This design was run with modified .lib files in place of the original ASAP7 PDK's. Gate delays, capacitances and power were changed (see the excerpt below), so these are not the results of the original ASAP7. The PDK's .lef, .gds and wire RC files are unchanged.

--- config.mk ---
export PLATFORM = asap7
export DESIGN_NAME = fetch_ctrl
export DESIGN_NICKNAME = d
export VERILOG_FILES = /design/src/rtl/fetch_ctrl.sv
export SDC_FILE = /design/constraint.sdc
export NUM_CORES = 1
export LEC_CHECK = 0
export BC_NLDM_LIB_FILES = /design/modified/asap7sc7p5t_AO_RVT_FF_nldm_211120.lib /design/modified/asap7sc7p5t_INVBUF_RVT_FF_nldm_220122.lib /design/modified/asap7sc7p5t_OA_RVT_FF_nldm_211120.lib /design/modified/asap7sc7p5t_SIMPLE_RVT_FF_nldm_211120.lib /design/modified/asap7sc7p5t_SEQ_RVT_FF_nldm_220123.lib
export BUFFER_PORTS_ARGS = -buffer_cell BUFx2_ASAP7_75t_R
export CAP_MARGIN = 10
export CORE_MARGIN = 0.75
export CORE_UTILIZATION = 60
export CORNER = BC
export DETAILED_ROUTE_END_ITERATION = 12
export HOLD_SLACK_MARGIN = 3.0
export PLACE_DENSITY = 0.87
export SLEW_MARGIN = 20
export SYNTH_ARGS = -nofsm -noshare
export SYNTH_HDL_FRONTEND = slang
export SYNTH_SLANG_ARGS = --single-unit
--- constraint.sdc ---
# times in ps, capacitances in fF
create_clock -name clk -period 670 [get_ports clk]
set_input_delay 33.5 -clock clk [delete_from_list [all_inputs] [get_ports clk]]
set_output_delay 33.5 -clock clk [all_outputs]
set_load 5 [all_outputs]
--- src/rtl/fetch_ctrl.sv ---
// Fetch-stage sequencer: owns the fetch PC, reads the combinational IM and
// queues {pc, instr} pairs toward the F/D register through a small FIFO.
module fetch_ctrl #(
  parameter logic [31:0] PC_INIT   = 32'h0000_3000,
  parameter int          IM_WORDS  = 4096,
  parameter int          BUF_DEPTH = 2
) (
  input  logic        clk,
  input  logic        reset,
  output logic [31:0] im_addr,
  input  logic [31:0] im_instr,
  output logic        fd_valid,
  output logic [31:0] fd_instr,
  output logic [31:0] fd_pc,
  input  logic        fd_ready,
  input  logic        redirect,
  input  logic [31:0] redirect_pc,
  output logic        addr_err
);

  localparam int PTR_W = $clog2(BUF_DEPTH);
  localparam int CNT_W = $clog2(BUF_DEPTH + 1);
  // One bit wider than the PC so a window ending at 2^32 still compares correctly.
  localparam logic [32:0]      PC_END = {1'b0, PC_INIT} + 33'(4 * IM_WORDS);
  localparam logic [CNT_W-1:0] FULL   = CNT_W'(BUF_DEPTH);

  typedef enum logic {
    RUN  = 1'b0,
    HALT = 1'b1
  } state_t;

  state_t           state, state_n;
  logic [31:0]      fpc;
  logic [PTR_W-1:0] head, tail;
  logic [CNT_W-1:0] count;
  logic [31:0]      buf_pc    [BUF_DEPTH];
  logic [31:0]      buf_instr [BUF_DEPTH];
  logic             bad, pop, push;

  // NOTE: every signal written in an always_comb gets a default first, so no
  // path through the block can leave it unassigned and infer a latch.
  always_comb begin
    bad     = (fpc[1:0] != 2'b00) || (fpc < PC_INIT) || ({1'b0, fpc} >= PC_END);
    pop     = fd_valid && fd_ready;
    push    = (state == RUN) && !bad && !redirect && ((count != FULL) || pop);
    state_n = state;
    if (redirect) begin
      state_n = RUN;
    end else if ((state == RUN) && bad) begin
      state_n = HALT;
    end
  end

  // NOTE: sequential state uses non-blocking assignments so every register
  // samples its inputs from before the edge, independent of statement order.
  always_ff @(posedge clk) begin
    if (reset) begin
      state <= RUN;
    end else begin
      state <= state_n;
    end
  end

  always_ff @(posedge clk) begin
    if (reset) begin
      fpc   <= PC_INIT;
      head  <= '0;
      tail  <= '0;
      count <= '0;
      // NOTE: the buffer storage is reset because the head entry drives
      // fd_pc/fd_instr directly and those must read zero after reset.
      for (int i = 0; i < BUF_DEPTH; i++) begin
        buf_pc[i]    <= '0;
        buf_instr[i] <= '0;
      end
    end else if (redirect) begin
      // Flush wins over any same-cycle pop or push.
      fpc   <= redirect_pc;
      head  <= '0;
      tail  <= '0;
      count <= '0;
    end else begin
      if (push) begin
        buf_pc[tail]    <= fpc;
        buf_instr[tail] <= im_instr;
        tail            <= tail + PTR_W'(1);
        fpc             <= fpc + 32'd4;
      end
      if (pop) begin
        head <= head + PTR_W'(1);
      end
      case ({push, pop})
        2'b10:   count <= count + CNT_W'(1);
        2'b01:   count <= count - CNT_W'(1);
        default: count <= count;
      endcase
    end
  end

  // Outputs depend only on registers; fd_ready reaches nothing but enables.
  assign im_addr  = fpc;
  assign fd_valid = (count != '0);
  assign fd_pc    = buf_pc[head];
  assign fd_instr = buf_instr[head];
  assign addr_err = (state == HALT);

endmodule

--- asap7_excerpts/config.mk ---
# Excerpt of asap7/config.mk
# The design's config.mk overrides what is set with ?=.
export DONT_USE_CELLS          = *x1p*_ASAP7* *xp*_ASAP7*
export DONT_USE_CELLS          += SDF* ICG*
export MIN_ROUTING_LAYER       ?= M2
export MIN_CLK_ROUTING_LAYER   ?= M4
export MAX_ROUTING_LAYER       ?= M7
--- asap7_excerpts/tech.lef ---
# Excerpt of asap7/lef/asap7_tech_1x_201209.lef
LAYER M1
  TYPE ROUTING ;
  DIRECTION VERTICAL ;
  PITCH 0.036 ;
  WIDTH 0.018 ;
END M1
LAYER M2
  TYPE ROUTING ;
  DIRECTION HORIZONTAL ;
  WIDTH 0.018 ;
  PITCH 0.045 0.036 ;
END M2
LAYER M3
  TYPE ROUTING ;
  DIRECTION VERTICAL ;
  PITCH 0.036 ;
  WIDTH 0.018 ;
END M3
LAYER M4
  TYPE ROUTING ;
  DIRECTION HORIZONTAL ;
  PITCH 0.048 ;
  WIDTH 0.024 ;
END M4
LAYER M5
  TYPE ROUTING ;
  DIRECTION VERTICAL ;
  PITCH 0.048 ;
  WIDTH 0.024 ;
END M5
LAYER M6
  TYPE ROUTING ;
  DIRECTION HORIZONTAL ;
  PITCH 0.064 ;
  WIDTH 0.032 ;
END M6
LAYER M7
  TYPE ROUTING ;
  DIRECTION VERTICAL ;
  PITCH 0.064 ;
  WIDTH 0.032 ;
  TYPE ROUTING ;
  DIRECTION VERTICAL ;
END M7
# Excerpt of asap7/lef/asap7sc7p5t_28_R_1x_220121a.lef
SITE asap7sc7p5t
  CLASS CORE ;
  SIZE 0.054 BY 0.270 ;
END asap7sc7p5t
--- asap7_excerpts/setRC.tcl ---
# Excerpt of asap7/setRC.tcl
# Resistance in kohm and capacitance in fF, per um of wire. Final timing uses extracted values instead.
set_layer_rc -layer M2 -resistance 4.62311E-02 -capacitance 1.84542E-01
set_layer_rc -layer M3 -resistance 3.63251E-02 -capacitance 1.53955E-01
set_layer_rc -layer M4 -resistance 2.03083E-02 -capacitance 1.89434E-01
set_layer_rc -layer M5 -resistance 1.93005E-02 -capacitance 1.71593E-01
set_layer_rc -layer M6 -resistance 1.18619E-02 -capacitance 1.76146E-01
set_layer_rc -layer M7 -resistance 1.25311E-02 -capacitance 1.47030E-01
set_wire_rc -signal -resistance 3.23151E-02 -capacitance 1.73323E-01
set_wire_rc -clock -resistance 5.13971E-02 -capacitance 1.44549E-01
--- asap7_excerpts/modified/cells.lib ---
/* modified .lib: these are not the original PDK's values */
/* An excerpt, not the whole library; the values are the modified ones that the flow read. It holds,
   for a selection of cell families, the type with the most total area after synthesis (run 1). Some
   cells of the worst setup path after layout (run 1) are included. Delay tables are given for some
   arcs of that path, cut to the rows and columns near its slews and loads. Of an arc's conditions,
   only those that set its delay on the path are kept. The other tables are samples, cut to their
   first index points. Units and nominal conditions, the same in each file, are given once. Other
   cells, attributes and tables are omitted. */
/* /design/modified/asap7sc7p5t_AO_RVT_FF_nldm_211120.lib (modified) */
library (asap7sc7p5t_AO_RVT_FF_nldm_211120) {
  delay_model : table_lookup;
  capacitive_load_unit (1,ff);
  leakage_power_unit : "1pW";
  time_unit : "1ps";
  voltage_unit : "1V";
  nom_voltage : 0.77;
  lu_table_template (delay_template_7x7_x1) {
    variable_1 : input_net_transition;
    variable_2 : total_output_net_capacitance;
  }
  cell (AO21x1_ASAP7_75t_R) {
    area : 0.08748;
    pin (Y) {
      direction : output;
      function : "(A1 * A2) + (B)";
      timing () {
        related_pin : "B";
        timing_sense : positive_unate;
        timing_type : combinational;
        when : "(!A1 * A2)";
        cell_fall (delay_template_7x7_x1) {
          index_1 ("20, 40");
          index_2 ("0.72, 1.44");
          values ( \
            "22.3728, 25.0867", \
            "26.3398, 29.1574" \
          );
        }
      }
    }
    pin (A1) {
      direction : input;
      capacitance : 0.675809;
    }
    pin (A2) {
      direction : input;
      capacitance : 0.691249;
    }
    pin (B) {
      direction : input;
      capacitance : 0.691565;
    }
  }
  cell (AO22x1_ASAP7_75t_R) {
    area : 0.13122;
    leakage_power () {
      value : 89.1282;
    }
    pin (Y) {
      direction : output;
      function : "(A1 * A2) + (B1 * B2)";
    }
    pin (A1) {
      direction : input;
      capacitance : 0.452482;
    }
    pin (A2) {
      direction : input;
      capacitance : 0.491691;
    }
    pin (B1) {
      direction : input;
      capacitance : 0.47904;
    }
    pin (B2) {
      direction : input;
      capacitance : 0.508081;
    }
  }
}
/* /design/modified/asap7sc7p5t_INVBUF_RVT_FF_nldm_220122.lib (modified) */
library (asap7sc7p5t_INVBUF_RVT_FF_nldm_211120) {
  lu_table_template (delay_template_7x7_x1) {
    variable_1 : input_net_transition;
    variable_2 : total_output_net_capacitance;
  }
  cell (BUFx2_ASAP7_75t_R) {
    area : 0.0729;
    leakage_power () {
      value : 80.0203;
    }
    pin (Y) {
      direction : output;
      function : "A";
    }
    pin (A) {
      direction : input;
      capacitance : 0.640517;
    }
  }
  cell (BUFx6f_ASAP7_75t_R) {
    area : 0.1458;
    pin (Y) {
      direction : output;
      function : "A";
      timing () {
        related_pin : "A";
        timing_sense : positive_unate;
        timing_type : combinational;
        cell_rise (delay_template_7x7_x1) {
          index_1 ("80, 160, 320");
          index_2 ("23.04, 46.08");
          values ( \
            "31.9771, 41.8285", \
            "37.6464, 47.6045", \
            "44.4679, 54.4487" \
          );
        }
      }
    }
    pin (A) {
      direction : input;
      capacitance : 1.47981;
    }
  }
  cell (INVx1_ASAP7_75t_R) {
    area : 0.04374;
    leakage_power () {
      value : 57.0784;
    }
    pin (Y) {
      direction : output;
      function : "!A";
      timing () {
        related_pin : "A";
        timing_sense : negative_unate;
        timing_type : combinational;
        cell_rise (delay_template_7x7_x1) {
          index_1 ("5, 10");
          index_2 ("0.72, 1.44");
          values ( \
            "6.94988, 9.59248", \
            "8.92764, 11.8428" \
          );
        }
      }
    }
    pin (A) {
      direction : input;
      capacitance : 0.834134;
    }
  }
}
/* /design/modified/asap7sc7p5t_OA_RVT_FF_nldm_211120.lib (modified) */
library (asap7sc7p5t_OA_RVT_FF_nldm_211120) {
  lu_table_template (delay_template_7x7_x1) {
    variable_1 : input_net_transition;
    variable_2 : total_output_net_capacitance;
  }
  power_lut_template (power_template_7x7_x1) {
    variable_1 : input_transition_time;
    variable_2 : total_output_net_capacitance;
  }
  cell (OA21x2_ASAP7_75t_R) {
    area : 0.10206;
    leakage_power () {
      value : 223.763;
    }
    pin (Y) {
      direction : output;
      function : "(A1 * B) + (A2 * B)";
      timing () {
        related_pin : "A1";
        timing_sense : positive_unate;
        timing_type : combinational;
        cell_rise (delay_template_7x7_x1) {
          index_1 ("5, 10");
          index_2 ("1.44, 2.88");
          values ( \
            "14.6755, 17.05", \
            "16.0468, 18.4218" \
          );
        }
      }
      internal_power () {
        related_pin : "B";
        when : "(!A1 * A2)";
        rise_power (power_template_7x7_x1) {
          index_1 ("5, 10");
          index_2 ("1.44, 2.88");
          values ( \
            "0.212256, 0.222079", \
            "0.206488, 0.215659" \
          );
        }
      }
    }
    pin (A1) {
      direction : input;
      capacitance : 0.686376;
    }
    pin (A2) {
      direction : input;
      capacitance : 0.719824;
    }
    pin (B) {
      direction : input;
      capacitance : 0.706316;
    }
  }
}
/* /design/modified/asap7sc7p5t_SIMPLE_RVT_FF_nldm_211120.lib (modified) */
library (asap7sc7p5t_SIMPLE_RVT_FF_nldm_250407) {
  lu_table_template (delay_template_7x7) {
    variable_1 : input_net_transition;
    variable_2 : total_output_net_capacitance;
  }
  power_lut_template (power_template_7x7) {
    variable_1 : input_transition_time;
    variable_2 : total_output_net_capacitance;
  }
  cell (AND3x2_ASAP7_75t_R) {
    area : 0.10206;
    pin (Y) {
      direction : output;
      function : "(A * B * C)";
      timing () {
        related_pin : "A";
        timing_sense : positive_unate;
        timing_type : combinational;
        cell_rise (delay_template_7x7) {
          index_1 ("5, 10, 20");
          index_2 ("2.88, 5.76");
          values ( \
            "22.4916, 27.3055", \
            "23.7721, 28.58", \
            "26.5082, 31.3077" \
          );
        }
      }
    }
    pin (A) {
      direction : input;
      capacitance : 0.856905;
    }
    pin (B) {
      direction : input;
      capacitance : 0.802159;
    }
    pin (C) {
      direction : input;
      capacitance : 0.845629;
    }
  }
  cell (AND4x1_ASAP7_75t_R) {
    area : 0.10206;
    cell_leakage_power : 65.1084;
    leakage_power () {
      value : 65.1084;
    }
    pin (Y) {
      direction : output;
      function : "(A * B * C * D)";
    }
    pin (A) {
      direction : input;
      capacitance : 0.861443;
    }
    pin (B) {
      direction : input;
      capacitance : 0.804155;
    }
    pin (C) {
      direction : input;
      capacitance : 0.801865;
    }
    pin (D) {
      direction : input;
      capacitance : 0.825373;
    }
  }
  cell (AND5x2_ASAP7_75t_R) {
    area : 0.2916;
    pin (Y) {
      direction : output;
      function : "(A * B * C * D * E)";
      timing () {
        related_pin : "E";
        timing_sense : positive_unate;
        timing_type : combinational;
        cell_rise (delay_template_7x7) {
          index_1 ("20, 40");
          index_2 ("23.04, 46.08, 92.16");
          values ( \
            "62.578, 93.0061, 153.21", \
            "64.3635, 94.8151, 155.02" \
          );
        }
      }
    }
    pin (A) {
      direction : input;
      capacitance : 1.42349;
    }
    pin (B) {
      direction : input;
      capacitance : 1.36057;
    }
    pin (C) {
      direction : input;
      capacitance : 1.40221;
    }
    pin (D) {
      direction : input;
      capacitance : 1.35859;
    }
    pin (E) {
      direction : input;
      capacitance : 1.34323;
    }
  }
  cell (NAND2x1_ASAP7_75t_R) {
    area : 0.08748;
    cell_leakage_power : 126.329;
    leakage_power () {
      value : 126.329;
    }
    pin (Y) {
      direction : output;
      function : "(!A) + (!B)";
      timing () {
        related_pin : "A";
        timing_sense : negative_unate;
        timing_type : combinational;
        cell_rise (delay_template_7x7) {
          index_1 ("5, 10");
          index_2 ("0.72, 1.44, 2.88");
          values ( \
            "10.9345, 13.7577, 19.2455", \
            "13.2455, 16.0856, 21.6108" \
          );
        }
      }
      internal_power () {
        related_pin : "B";
        rise_power (power_template_7x7) {
          index_1 ("5, 10");
          index_2 ("0.72, 1.44");
          values ( \
            "0.214963, 0.235024", \
            "0.196059, 0.213464" \
          );
        }
      }
    }
    pin (A) {
      direction : input;
      capacitance : 1.20846;
    }
    pin (B) {
      direction : input;
      capacitance : 1.21022;
    }
  }
  cell (NOR3x1_ASAP7_75t_R) {
    area : 0.16038;
    cell_leakage_power : 51.8808;
    leakage_power () {
      value : 51.8808;
    }
    pin (Y) {
      direction : output;
      function : "(!A * !B * !C)";
      timing () {
        related_pin : "C";
        timing_sense : negative_unate;
        timing_type : combinational;
        cell_fall (delay_template_7x7) {
          index_1 ("40, 80");
          index_2 ("0.72, 1.44, 2.88");
          values ( \
            "22.0456, 25.1552, 30.6025", \
            "29.2717, 33.2524, 40.2598" \
          );
        }
      }
    }
    pin (A) {
      direction : input;
      capacitance : 1.62181;
    }
    pin (B) {
      direction : input;
      capacitance : 1.57803;
    }
    pin (C) {
      direction : input;
      capacitance : 1.53364;
    }
  }
  cell (OR3x1_ASAP7_75t_R) {
    area : 0.08748;
    cell_leakage_power : 147.07;
    leakage_power () {
      value : 147.07;
    }
    pin (Y) {
      direction : output;
      function : "(A) + (B) + (C)";
      timing () {
        related_pin : "B";
        timing_sense : positive_unate;
        timing_type : combinational;
        cell_rise (delay_template_7x7) {
          index_1 ("80, 160");
          index_2 ("1.44, 2.88");
          values ( \
            "21.2496, 25.0002", \
            "24.8242, 28.6482" \
          );
        }
      }
    }
    pin (A) {
      direction : input;
      capacitance : 0.817119;
    }
    pin (B) {
      direction : input;
      capacitance : 0.766484;
    }
    pin (C) {
      direction : input;
      capacitance : 0.807835;
    }
  }
  cell (XNOR2x2_ASAP7_75t_R) {
    area : 0.16038;
    cell_leakage_power : 194.5;
    leakage_power () {
      value : 194.5;
    }
    pin (Y) {
      direction : output;
      function : "(A * B) + (!A * !B)";
      timing () {
        related_pin : "A";
        timing_sense : non_unate;
        timing_type : combinational;
        cell_rise (delay_template_7x7) {
          index_1 ("5, 10");
          index_2 ("1.44, 2.88, 5.76");
          values ( \
            "23.2235, 25.763, 30.3223", \
            "24.5176, 27.0631, 31.6178" \
          );
        }
      }
    }
    pin (A) {
      direction : input;
      capacitance : 1.29869;
    }
    pin (B) {
      direction : input;
      capacitance : 1.21721;
    }
  }
}
/* /design/modified/asap7sc7p5t_SEQ_RVT_FF_nldm_220123.lib (modified) */
library (asap7sc7p5t_SEQ_RVT_FF_nldm_220123) {
  lu_table_template (delay_template_7x7) {
    variable_1 : input_net_transition;
    variable_2 : total_output_net_capacitance;
  }
  power_lut_template (passive_power_template_7x1) {
    variable_1 : input_transition_time;
  }
  cell (DFFHQNx1_ASAP7_75t_R) {
    area : 0.2916;
    leakage_power () {
      value : 146.177;
    }
    pin (QN) {
      direction : output;
      function : "IQN";
      timing () {
        related_pin : "CLK";
        timing_sense : non_unate;
        timing_type : rising_edge;
        cell_rise (delay_template_7x7) {
          index_1 ("10, 20, 40");
          index_2 ("2.88, 5.76, 11.52");
          values ( \
            "68.7526, 83.0065, 107.922", \
            "72.8063, 87.0305, 111.923", \
            "78.5939, 92.8164, 117.709" \
          );
        }
      }
    }
    pin (CLK) {
      direction : input;
      capacitance : 0.621192;
      internal_power () {
        when : "(!D * !QN)";
        fall_power (passive_power_template_7x1) {
          index_1 ("5, 10, 20");
          values ( \
            "1.00731, 0.999183, 0.991947" \
          );
        }
      }
    }
    pin (D) {
      direction : input;
      capacitance : 0.739406;
    }
    ff (IQN,IQNN) {
      clocked_on : "CLK";
      next_state : "!D";
    }
  }
}
(results with the modified .lib)
# == Cells and area after synthesis (run 1), for the excerpt's cell types ==
# synth_cell_usage
cell_type,n,area_um2
DFFHQNx1,166,48.406
OA21x2,74,7.552
NAND2x1,73,6.386
INVx1,141,6.167
NOR3x1,32,5.132
AO22x1,28,3.674
AO21x1,40,3.499
BUFx2,43,3.135
OR3x1,25,2.187
AND4x1,10,1.021
BUFx6f,7,1.021
XNOR2x2,5,0.802
AND5x2,1,0.292
AND3x2,2,0.204
types not in the excerpt (26),171,19.114
total,818,108.592

# == Cell delays on the worst setup path of the routed design (run 1) ==
# Extracted parasitics: loads include the wires, and delays are computed at the effective capacitance, not at the whole load.
# layout_launch
path_type,register to register
launch_clk_at_ps,61.4
# layout_path_arcs
cell_type,arc,edges,input_wire_delay_ps,in_slew_ps,fanout,load_fF,arc_delay_ps
DFFHQNx1,CLK -> QN,rise -> rise,0.0,13.0,7,9.15,98.3
OR3x1,B -> Y,rise -> rise,1.1,99.3,2,1.95,23.4
AND3x2,A -> Y,rise -> rise,0.2,14.6,5,5.30,28.8
AND5x2,E -> Y,rise -> rise,0.6,22.4,46,52.88,88.1
BUFx6f,A -> Y,rise -> rise,14.3,183.9,32,38.78,39.2
NOR3x1,C -> Y,rise -> fall,14.1,63.2,1,0.84,26.8
AO21x1,B -> Y,fall -> fall,0.1,27.8,1,0.99,24.9
# layout_capture
t_arrival_ps,421.3
required_time_ps,729.0
slack_ps,307.7

(results with the modified .lib)
==> results.py, run 1 <==
metrics = {
    "route": {
        "postRouteAntennaNets": 0,
        "dr.pass1.iters": 4,
        "drt-total-wl_microns": 2120,
        "wire_per_inst_microns": 1.78,
        "viasPerCell": 6.74,
        "vias": 8009,
        "drtIter0Drc": 189,
        "drc": 0,
    },
    "clock_tree": {
        "numCtsBuffers": 17,
        "cts_tree": "built",
        "clk_pin_slew_ps": 14,
        "htreeDepth": 4,
        "cts_setup_buffers": 0,
        "cts_sinks": 166,
        "insertion_delay_ps": 63,
        "cts_buffer_depth": 2,
        "cts_root_buf": "BUFx4",
        "postCtsResizedCells": 0,
    },
    "sta": {
        "layout_min_cycle_time_ps": 362,
        "hold_violations": 0,
        "finalSetupViolations": 0,
        "finalSetupTns_ps": 0,
        "rsz0062_at_grt": "no",
        "final-max-slew-violation-count": 0,
        "max_slew_margin_pct": 37.6,
        "finalCritPeriodShare_pct": 54.1,
        "tightest_slew_ps": 200,
        "skew_ps": 5.68,
        "fmax_mhz": 2760,
    },
    "power": {
        "power.leakage_nw": 100,
        "power_w": 0.00100,
        "p_per_area_nw_per_um2": 7520,
        "irDropWorstVdd_uv": 3100,
    },
    "synthesis": {
        "yosys-top-cells-count": "166 x DFFHQNx1, 141 x INVx1, 74 x OA21x2",
        "synth.avg_cell_area_sq_um": 0.133,
        "synth_xor_area_share_pct": 0.738,
        "synthAdderAreaFrac_pct": 0,
        "synth-simple-area-share_pct": 22.5,
        "syn-num-nets": 886,
        "synth_compound_area_share_pct": 21.1,
        "yosysTopAreaCellShare_pct": 44.6,
        "yosys_register_bits": 166,
        "synth_top_area_cell": "DFFHQNx1",
        "synth_comb_area_leader": "simple AND/OR/NAND/NOR gates",
        "ys_top_cells_by_area": "DFFHQNx1 45%, OA21x2 7.0%, NAND2x1 5.9%, INVx1 5.7%, NOR3x1 4.7%",
        "synth.most_common_cell": "DFFHQNx1",
        "yosysWarnings": 1,
        "ys.flop_type": "DFFHQNx1",
        "async_flop_share_pct": 0,
        "syn_inst": 818,
        "syn_area_sq_um": 109,
        "synth_cell_type_count": 40,
        "ys_seq_area_share_pct": 44.6,
    },
    "finish": {
        "fillerInstances": 821,
        "num_antenna_cells": 0,
        "drive_gt1_share_pct": 42.3,
        "fin_area_sq_um": 134,
        "areaGrowthSynthToFinish_pct": 23.0,
        "final_nets": 1146,
    },
    "placed_design": {
        "dpl_cell_area_sq_um": 118,
        "gp_congestion": 0.574,
        "post-dp-hpwl_microns": 1350,
        "io_buffers": 165,
    },
    "global_route": {
        "grt.m4_usage_pct": 3.74,
        "grt-busiest-layer": "M3",
        "track_usage_pct": 11.4,
        "grt_pass1_vias": 7691,
        "grt_max_degree": 59,
        "grt_overflow": 0,
        "gr-usage-m3_pct": 24.5,
        "grt_first_pass_wirelength_microns": 3420,
        "use_m2_pct": 23.9,
    },
    "die": {
        "die_w_microns": 15.0,
        "fp.dieH_microns": 15.0,
        "ios": 166,
        "core_area_sq_um": 178,
        "die-area_sq_um": 224,
        "start_util_pct": 61.0,
        "rows": 49,
    },
    "critical_path": {
        "r2r_start": "im_addr[13]",
        "arrival_ps": 421,
        "reg2regPathDepth": 6,
        "worst_setup_path_end_kind": "flop",
        "critPathMaxStageDelay_ps": 98,
        "start_kind": "flop",
        "rr_endpoint": "buf_instr[1][27]",
        "crit_path_end": "buf_instr[1][27]",
        "reg2reg_slack_ps": 308,
        "critPathMaxFanout": 46,
        "crit_type": "flop to flop",
        "cp-startpoint": "im_addr[13]",
        "required_ps": 729,
        "crit_chain": "OR3x1, AND3x2, AND5x2, BUFx6f, NOR3x1, AO21x1",
        "critPathSlowestCell": "DFFHQNx1",
    },
    "flow_run": {
        "cap_violations": 0,
    },
    "min_path": {
        "min_from": "im_instr[21]",
        "hp-class": "input pin to flop",
    },
    "outcome": {
        "status": "finished, final reports clean",
    },
}
[timing repair]
action | CTS | global route
endpoints found under the hold margin | 93 | 10
endpoints found under the setup margin | 0 | 0
hold buffers | 123 | 10
[layout by cell type (no fill, tap or decap), types with 2 or more instances in the layout]
master | Yosys | final
NOR3x1 | 32 | 32
OR4x1 | 6 | 6
BUFx2 | 43 | 299
AND4x2 | 5 | 5
OA211x2 | 2 | 2
AOI21x1 | 5 | 5
NAND2x1 | 73 | 73
AND4x1 | 10 | 10
AND5x1 | 6 | 6
INVx3 | 0 | 2
AO21x1 | 40 | 39
AND3x1 | 8 | 8
OAI22x1 | 13 | 13
DFFHQNx1 | 166 | 165
AO32x1 | 18 | 18
BUFx4f | 3 | 2
AO22x2 | 5 | 5
AND3x2 | 2 | 2
AO221x1 | 4 | 4
OAI21x1 | 14 | 14
NOR2x1 | 40 | 40
INVx2 | 1 | 6
OA21x2 | 74 | 74
XNOR2x2 | 5 | 5
INVx1 | 141 | 141
AO22x1 | 28 | 28
BUFx16f | 0 | 2
BUFx3 | 11 | 4
INVx4 | 0 | 3
NOR2x2 | 10 | 10
OR2x2 | 2 | 2
AND2x2 | 10 | 10
BUFx10 | 0 | 16
OR3x1 | 25 | 25
BUFx6f | 7 | 3
[power breakdown]
part	switching [W]	total [W]	internal [W]
combinational	0.0000448	0.0000923	0.0000475
sequential	0.00000830	0.000532	0.000524
clock	0.000169	0.000380	0.000211
total	0.000222	0.00100	0.000783
[cell families after synthesis]
| kind of cell | Yosys count |
|---|---|
| buffers and inverters | 208 |
| AOI/OAI and AO/OA | 205 |
| and+or+nand+nor | 234 |
| DFF | 166 |
| xor gates and xnor gates | 5 |
[registers in the layout (all words and copies together) (netlist names), named ones only]
| signal | flops |
|---|---|
| buf_pc | 64 |
| addr_err | 1 |
| im_addr | 32 |
| count | 2 |
| buf_instr | 64 |
| head | 1 |
| tail | 1 |
[through the flow]
stage          utilization (%)  hold WS (ps)  instances  setup slack [ps]
2_1_floorplan                -          34.1        818               410
3_3_place_gp              66.5          47.1       1021               263
4_1_cts                   74.3          3.01       1177               274
5_1_grt                   75.1          3.06       1189               299
6_report                  75.1          4.75       1189               308
3_5_place_dp              66.6          47.1       1022               259
[layout make-up]
type | count | area, sq um | area share [%]
clock inverters | 12 | 1.14 | 0.851
multi-input cells | 444 | 48.1 | 36.0
inverters | 142 | 6.23 | 4.66
clock buffers | 20 | 3.67 | 2.75
well taps | 98 | 2.86 | 2.14
flip-flops and latches | 166 | 48.4 | 36.3
repair buffers | 307 | 23.2 | 17.3
[routing by layer]
layer | wire length (microns) | part of all wire, %
M2 | 752 | 36
M3 | 1090 | 52
M4 | 197 | 9.3
M5 | 74 | 3.5
M6 | 0 | 0
M7 | 0 | 0
[worst min path at each step]
stage,depth (start not counted),endpoint,slack (ps)
3_3_place_gp,2,buf_instr[0][6],47
6_report,4,buf_instr[1][21],5
4_1_cts,4,buf_instr[0][20],3
5_1_grt,4,buf_instr[1][21],3
3_5_place_dp,2,buf_instr[0][6],47
2_1_floorplan,1,buf_instr[0][20],34
[worst max-delay path, delay by kind of cell (launching register included)]
family / cells / cell delay [ps]
simple gates: 4 / 167
flops: 1 / 98
buf+inv: 1 / 39
compound gates: 1 / 25
Note: power is estimated with default switching activity, not from simulation.
==> run 2: changes to the inputs <==
--- a/config.mk
+++ b/config.mk
@@ -9,11 +9,11 @@
 export BUFFER_PORTS_ARGS = -buffer_cell BUFx2_ASAP7_75t_R
 export CAP_MARGIN = 10
 export CORE_MARGIN = 0.75
-export CORE_UTILIZATION = 60
+export CORE_UTILIZATION = 56
 export CORNER = BC
 export DETAILED_ROUTE_END_ITERATION = 12
 export HOLD_SLACK_MARGIN = 3.0
-export PLACE_DENSITY = 0.87
+export PLACE_DENSITY = 0.82
 export SLEW_MARGIN = 20
 export SYNTH_ARGS = -nofsm -noshare
 export SYNTH_HDL_FRONTEND = slang
==> constraint.sdc (replaced) <==
# times in ps, capacitances in fF
create_clock -name clk -period 350 [get_ports clk]
set_input_delay 17.5 -clock clk [delete_from_list [all_inputs] [get_ports clk]]
set_output_delay 17.5 -clock clk [all_outputs]
set_load 5 [all_outputs]
(results with the modified .lib)
==> run 2 against run 1 <==
Against the previous run: sequential share of layout area down 2.6 points; sequential power up 92%; global-route usage up 0.66 points; final cell count up 13%; non-clock buffer count up 146; largest cell class unchanged; total power up 97%; via count up 11%; highest routed layer unchanged; cell area up 7.6%; critical path depth down 2; flip-flop and latch count unchanged; first-iteration DRC count down 14%.
==> results.py, run 2 (synthesis results as in run 1) <==
metrics = {
    "outcome": {
        "status": "finished, final reports clean",
    },
    "sta": {
        "fmax_mhz": 3200,
        "hold_violations": 0,
        "skew_ps": 5.34,
        "tightest_slew_ps": 187,
        "max_slew_margin_pct": 41.7,
        "finalCritPeriodShare_pct": 89.2,
        "rsz0062_at_grt": "no",
        "final-max-slew-violation-count": 0,
        "layout_min_cycle_time_ps": 312,
        "finalSetupViolations": 0,
        "finalSetupTns_ps": 0,
    },
    "critical_path": {
        "worst_setup_path_end_kind": "output pin",
        "crit_type": "flop to output pin",
        "critPathSlowestCell": "DFFHQNx3",
        "crit_chain": "BUFx3, NAND2x1, OA21x2, BUFx2",
        "arrival_ps": 295,
        "required_ps": 333,
        "critPathMaxFanout": 34,
        "start_kind": "flop",
        "critPathMaxStageDelay_ps": 107,
    },
    "power": {
        "p_per_area_nw_per_um2": 13700,
        "irDropWorstVdd_uv": 5150,
        "power.leakage_nw": 106,
    },
    "clock_tree": {
        "htreeDepth": 4,
        "cts_sinks": 166,
        "insertion_delay_ps": 63,
        "cts_tree": "built",
        "clk_pin_slew_ps": 13,
        "numCtsBuffers": 17,
        "postCtsResizedCells": 0,
        "cts_buffer_depth": 2,
        "cts_root_buf": "BUFx4",
    },
    "finish": {
        "drive_gt1_share_pct": 49.0,
        "areaGrowthSynthToFinish_pct": 32.4,
        "num_antenna_cells": 0,
        "layout_commonest_cell": "BUFx2",
        "fin_area_sq_um": 144,
        "fillerInstances": 784,
        "layout_common_cells": "438 x BUFx2, 165 x DFFHQNx1, 141 x INVx1",
        "final_nets": 1292,
    },
    "global_route": {
        "grt_max_degree": 45,
        "track_usage_pct": 12.1,
        "grt_overflow": 0,
        "grt_first_pass_wirelength_microns": 3780,
        "grt_pass1_vias": 8136,
    },
    "route": {
        "wl_m2_microns": 871,
        "drc": 0,
        "viasPerCell": 6.63,
        "wl_m4_microns": 234,
        "dr.pass1.iters": 4,
        "postRouteAntennaNets": 0,
        "drtIter0Drc": 162,
        "vias": 8867,
        "dr_wl_m3_microns": 1340,
        "wire_per_inst_microns": 1.90,
        "drt-total-wl_microns": 2540,
    },
    "placed_design": {
        "dpl_cell_area_sq_um": 119,
        "gp_congestion": 0.585,
        "io_buffers": 165,
        "post-dp-hpwl_microns": 1390,
    },
    "die": {
        "core_area_sq_um": 191,
        "fp.dieH_microns": 15.4,
        "rows": 51,
        "die_w_microns": 15.4,
        "start_util_pct": 56.8,
        "die-area_sq_um": 238,
        "ios": 166,
    },
    "min_path": {
        "hp-class": "input pin to flop",
    },
    "flow_run": {
        "cap_violations": 0,
    },
}
[run 2: cell types whose count changed in the layout (fill, tap and decap cells not counted)]
cell          delta
BUFx16f          -2
BUFx2          +139
BUFx3            +9
CKINVDCx5p33     -1
INVx2            -4
INVx3            +1
INVx4            +2
INVx5            +1
[run 2: repair_timing]
action,in CTS,in global routing
setup buffers,0,0
hold buffers,215,57
hold endpoints to repair,112,49
[run 2: worst paths after layout]
kind                        start                to  slack, ps  depth (start not counted)
setup / recovery             flop         fd_pc[14]         38                          4
setup reg to reg         count[0]  buf_instr[0][31]         42                          8
hold reg to reg      buf_pc[0][6]      buf_pc[0][6]         55                          1
hold / removal    redirect_pc[16]       im_addr[16]          7                          5
[run 2: power by group]
group	switching [W]	internal, W
Clock	0.000329	0.000405
Sequential	0.0000151	0.00100
Combinational	0.0000986	0.000123
[run 2: area by class of cell]
cell class	count	area [sq um]	area share [%]
multi-input cells	444	48.1	33.5
inverters	142	6.23	4.33
clock buffers	20	3.67	2.55
flip-flops and latches	166	48.4	33.7
repair buffers	453	33.4	23.2
well taps	102	2.97	2.07
clock inverters	11	0.933	0.649
[run 2: critical path: cells and delay by family (launching register included)]
kind / cells / cell delay, ps
buffers and inverters: 2 / 64
flip-flops: 1 / 107
AO/OA/AOI/OAI: 1 / 18
AND/OR/NAND/NOR: 1 / 28
[run 2: per-layer routing]
metal | global-route usage [%] | share of wire, % | vias up
M6 | 0 | 0 | 0
M1 | - | - | 3505
M7 | 0 | 0 | -
M2 | 25.3 | 34 | 4607
M5 | 3.68 | 3.9 | 0
M3 | 25.8 | 53 | 623
M4 | 3.68 | 9.2 | 132
[run 2: stage by stage]
| step | setup WS [ps] | power [W] | cells | util (%) | hold slack, ps |
|---|---|---|---|---|---|
| 4_1_cts | 42.1 | 0.00195 | 1281 | 73.1 | -32.1 |
| 3_5_place_dp | 55.8 | 0.00119 | 1035 | 62.5 | 31.4 |
| 3_3_place_gp | 61.5 | 0.00119 | 1035 | 62.5 | 31.0 |
| 6_report | 37.8 | 0.00197 | 1338 | 75.2 | 7.43 |
| 5_1_grt | 26.0 | 0.00200 | 1338 | 75.2 | 5.08 |
| 2_1_floorplan | 90.1 | 0.00115 | 818 | - | 18.1 |
==> run 3: changes to the inputs <==
--- a/config.mk
+++ b/config.mk
@@ -8,10 +8,11 @@
 export BC_NLDM_LIB_FILES = /design/modified/asap7sc7p5t_AO_RVT_FF_nldm_211120.lib /design/modified/asap7sc7p5t_INVBUF_RVT_FF_nldm_220122.lib /design/modified/asap7sc7p5t_OA_RVT_FF_nldm_211120.lib /design/modified/asap7sc7p5t_SIMPLE_RVT_FF_nldm_211120.lib /design/modified/asap7sc7p5t_SEQ_RVT_FF_nldm_220123.lib
 export BUFFER_PORTS_ARGS = -buffer_cell BUFx2_ASAP7_75t_R
 export CAP_MARGIN = 10
-export CORE_MARGIN = 0.75
+export CORE_MARGIN = 1
 export CORE_UTILIZATION = 56
 export CORNER = BC
 export DETAILED_ROUTE_END_ITERATION = 12
+export GPL_TIMING_DRIVEN = 0
 export HOLD_SLACK_MARGIN = 3.0
 export PLACE_DENSITY = 0.82
 export SLEW_MARGIN = 20
(results with the modified .lib)
==> run 3 against run 2 <==
Against the previous run: first-iteration DRC count grew 30%; combinational power grew 8%; total power is 1.0% higher; worst hold slack got worse by 4.6 ps; sequential share of layout area decreased by 1.1 points; cell area grew 3.3%; core utilization grew 2.5 points; flip-flop and latch count stayed put; die area rose by 6.6%; global-route usage grew 0.46 points; routed wire length up 9.2%; final cell count grew 3.8%.
==> results.py, run 3 (synthesis results as in run 1) <==
metrics = {
    "sta": {
        "rsz0062_at_grt": "no",
        "holdWs_ps": 2.84,
        "layout_min_cycle_time_ps": 302,
        "finalCritPeriodShare_pct": 86.2,
        "finalSetupTns_ps": 0,
        "max_slew_margin_pct": 74.1,
        "final-max-slew-violation-count": 0,
        "tightest_slew_ps": 82.7,
        "hold_violations": 0,
        "finalSetupViolations": 0,
        "skew_ps": 5.32,
        "fmax_mhz": 3320,
    },
    "critical_path": {
        "start_kind": "flop",
        "r2r_start": "count[0]",
        "crit_type": "flop to flop",
        "reg2regPathDepth": 8,
        "critPathSlowestCell": "DFFHQNx1",
        "arrival_ps": 357,
        "crit_path_end": "buf_instr[0][17]",
        "critPathMaxFanout": 10,
        "reg2reg_slack_ps": 48,
        "critPathMostFrequentCell": "BUFx2",
        "rr_endpoint": "buf_instr[0][17]",
        "required_ps": 405,
        "worst_setup_path_end_kind": "flop",
        "critPathMaxStageDelay_ps": 88,
        "crit_chain": "INVx1, OA31x2, AND3x1, BUFx6f, AOI21x1, BUFx2, AO22x1, BUFx2",
        "cp-startpoint": "count[0]",
    },
    "power": {
        "power.leakage_nw": 110,
        "irDropWorstVdd_uv": 5620,
        "p_per_area_nw_per_um2": 13400,
        "power_w": 0.00199,
    },
    "finish": {
        "num_antenna_cells": 0,
        "layoutNonFillerInstCount": 1389,
        "drive_gt1_share_pct": 50.9,
        "areaGrowthSynthToFinish_pct": 36.8,
        "layout_commonest_cell": "BUFx2",
        "fillerInstances": 801,
        "layout_common_cells": "481 x BUFx2, 166 x DFFHQNx1, 141 x INVx1",
        "fin_area_sq_um": 149,
        "sequential_cell_area_sq_um": 48.4,
        "final_nets": 1342,
        "multi_input_area_sq_um": 48.1,
    },
    "route": {
        "vias": 9323,
        "dr.pass1.iters": 4,
        "postRouteAntennaNets": 0,
        "drt-total-wl_microns": 2770,
        "drc": 0,
        "drtIter0Drc": 210,
        "wire_per_inst_microns": 2.00,
        "viasPerCell": 6.71,
    },
    "placed_design": {
        "gp_congestion": 0.552,
        "post-place-cells": 1083,
        "io_buffers": 163,
        "dpl_cell_area_sq_um": 123,
        "post-dp-hpwl_microns": 1600,
    },
    "die": {
        "start_util_pct": 56.8,
        "die-area_sq_um": 254,
        "core_area_sq_um": 191,
        "die_w_microns": 15.9,
        "ios": 166,
        "fp.dieH_microns": 15.9,
        "rows": 51,
    },
    "clock_tree": {
        "numCtsBuffers": 17,
        "cts_buffer_depth": 2,
        "postCtsResizedCells": 0,
        "cts_sinks": 166,
        "cts_tree": "built",
        "insertion_delay_ps": 63,
        "clk_pin_slew_ps": 17,
        "cts_root_buf": "BUFx4",
        "htreeDepth": 4,
    },
    "global_route": {
        "grt_max_degree": 17,
        "grt_pass1_vias": 8622,
        "grt_first_pass_wirelength_microns": 4050,
        "track_usage_pct": 12.5,
        "grt_overflow": 0,
    },
    "outcome": {
        "status": "finished, final reports clean",
    },
    "min_path": {
        "hp-class": "input pin to flop",
        "hold_path_depth": 5,
    },
    "flow_run": {
        "cap_violations": 0,
    },
}
## run 3: power by group
group          internal, W  switching (W)
sequential         0.00100     0.00000907
combinational     0.000131       0.000109
clock             0.000394       0.000348
## run 3: worst min path at each step
stage	startpoint	end	slack, ps
2_1_floorplan	im_instr[20]	buf_instr[0][20]	18
3_3_place_gp	im_instr[28]	buf_instr[0][28]	31
3_5_place_dp	im_instr[14]	buf_instr[0][14]	31
4_1_cts	redirect_pc[2]	im_addr[2]	-24
5_1_grt	redirect_pc[31]	im_addr[31]	3
6_report	redirect_pc[31]	im_addr[31]	3
## run 3: layout make-up
class	instances	area share, %
inverter	142	4.19
clock inverter	14	1.13
timing repair buffer	437	21.4
buffer	66	3.94
clock buffer	18	2.32
sequential	166	32.6
multi-input combinational	444	32.4
tap	102	2.00
## run 3: stage by stage
stage / util, % / setup slack [ps]
2_1_floorplan: - / 90.1
3_3_place_gp: 64.6 / 74.9
3_5_place_dp: 64.6 / 73.2
4_1_cts: 75.9 / 65.6
5_1_grt: 77.7 / 45.9
6_report: 77.7 / 48.4
## run 3: critical path, delay by kind of cell, from the launching register on
kind,cells,cell delay [ps]
buf+inv,4,96
flops,1,88
compound gates,3,82
simple gates,1,26
## run 3: what timing repair did
action,CTS,global route
endpoints found under the hold margin,114,45
hold buffers,226,48
setup buffers,0,0
## run 3: per-layer routing
metal	wire length, microns	track usage, %
M2	893	26.0
M3	1410	27.1
M4	323	3.79
M5	143	3.85
M6	0	0
M7	0	0
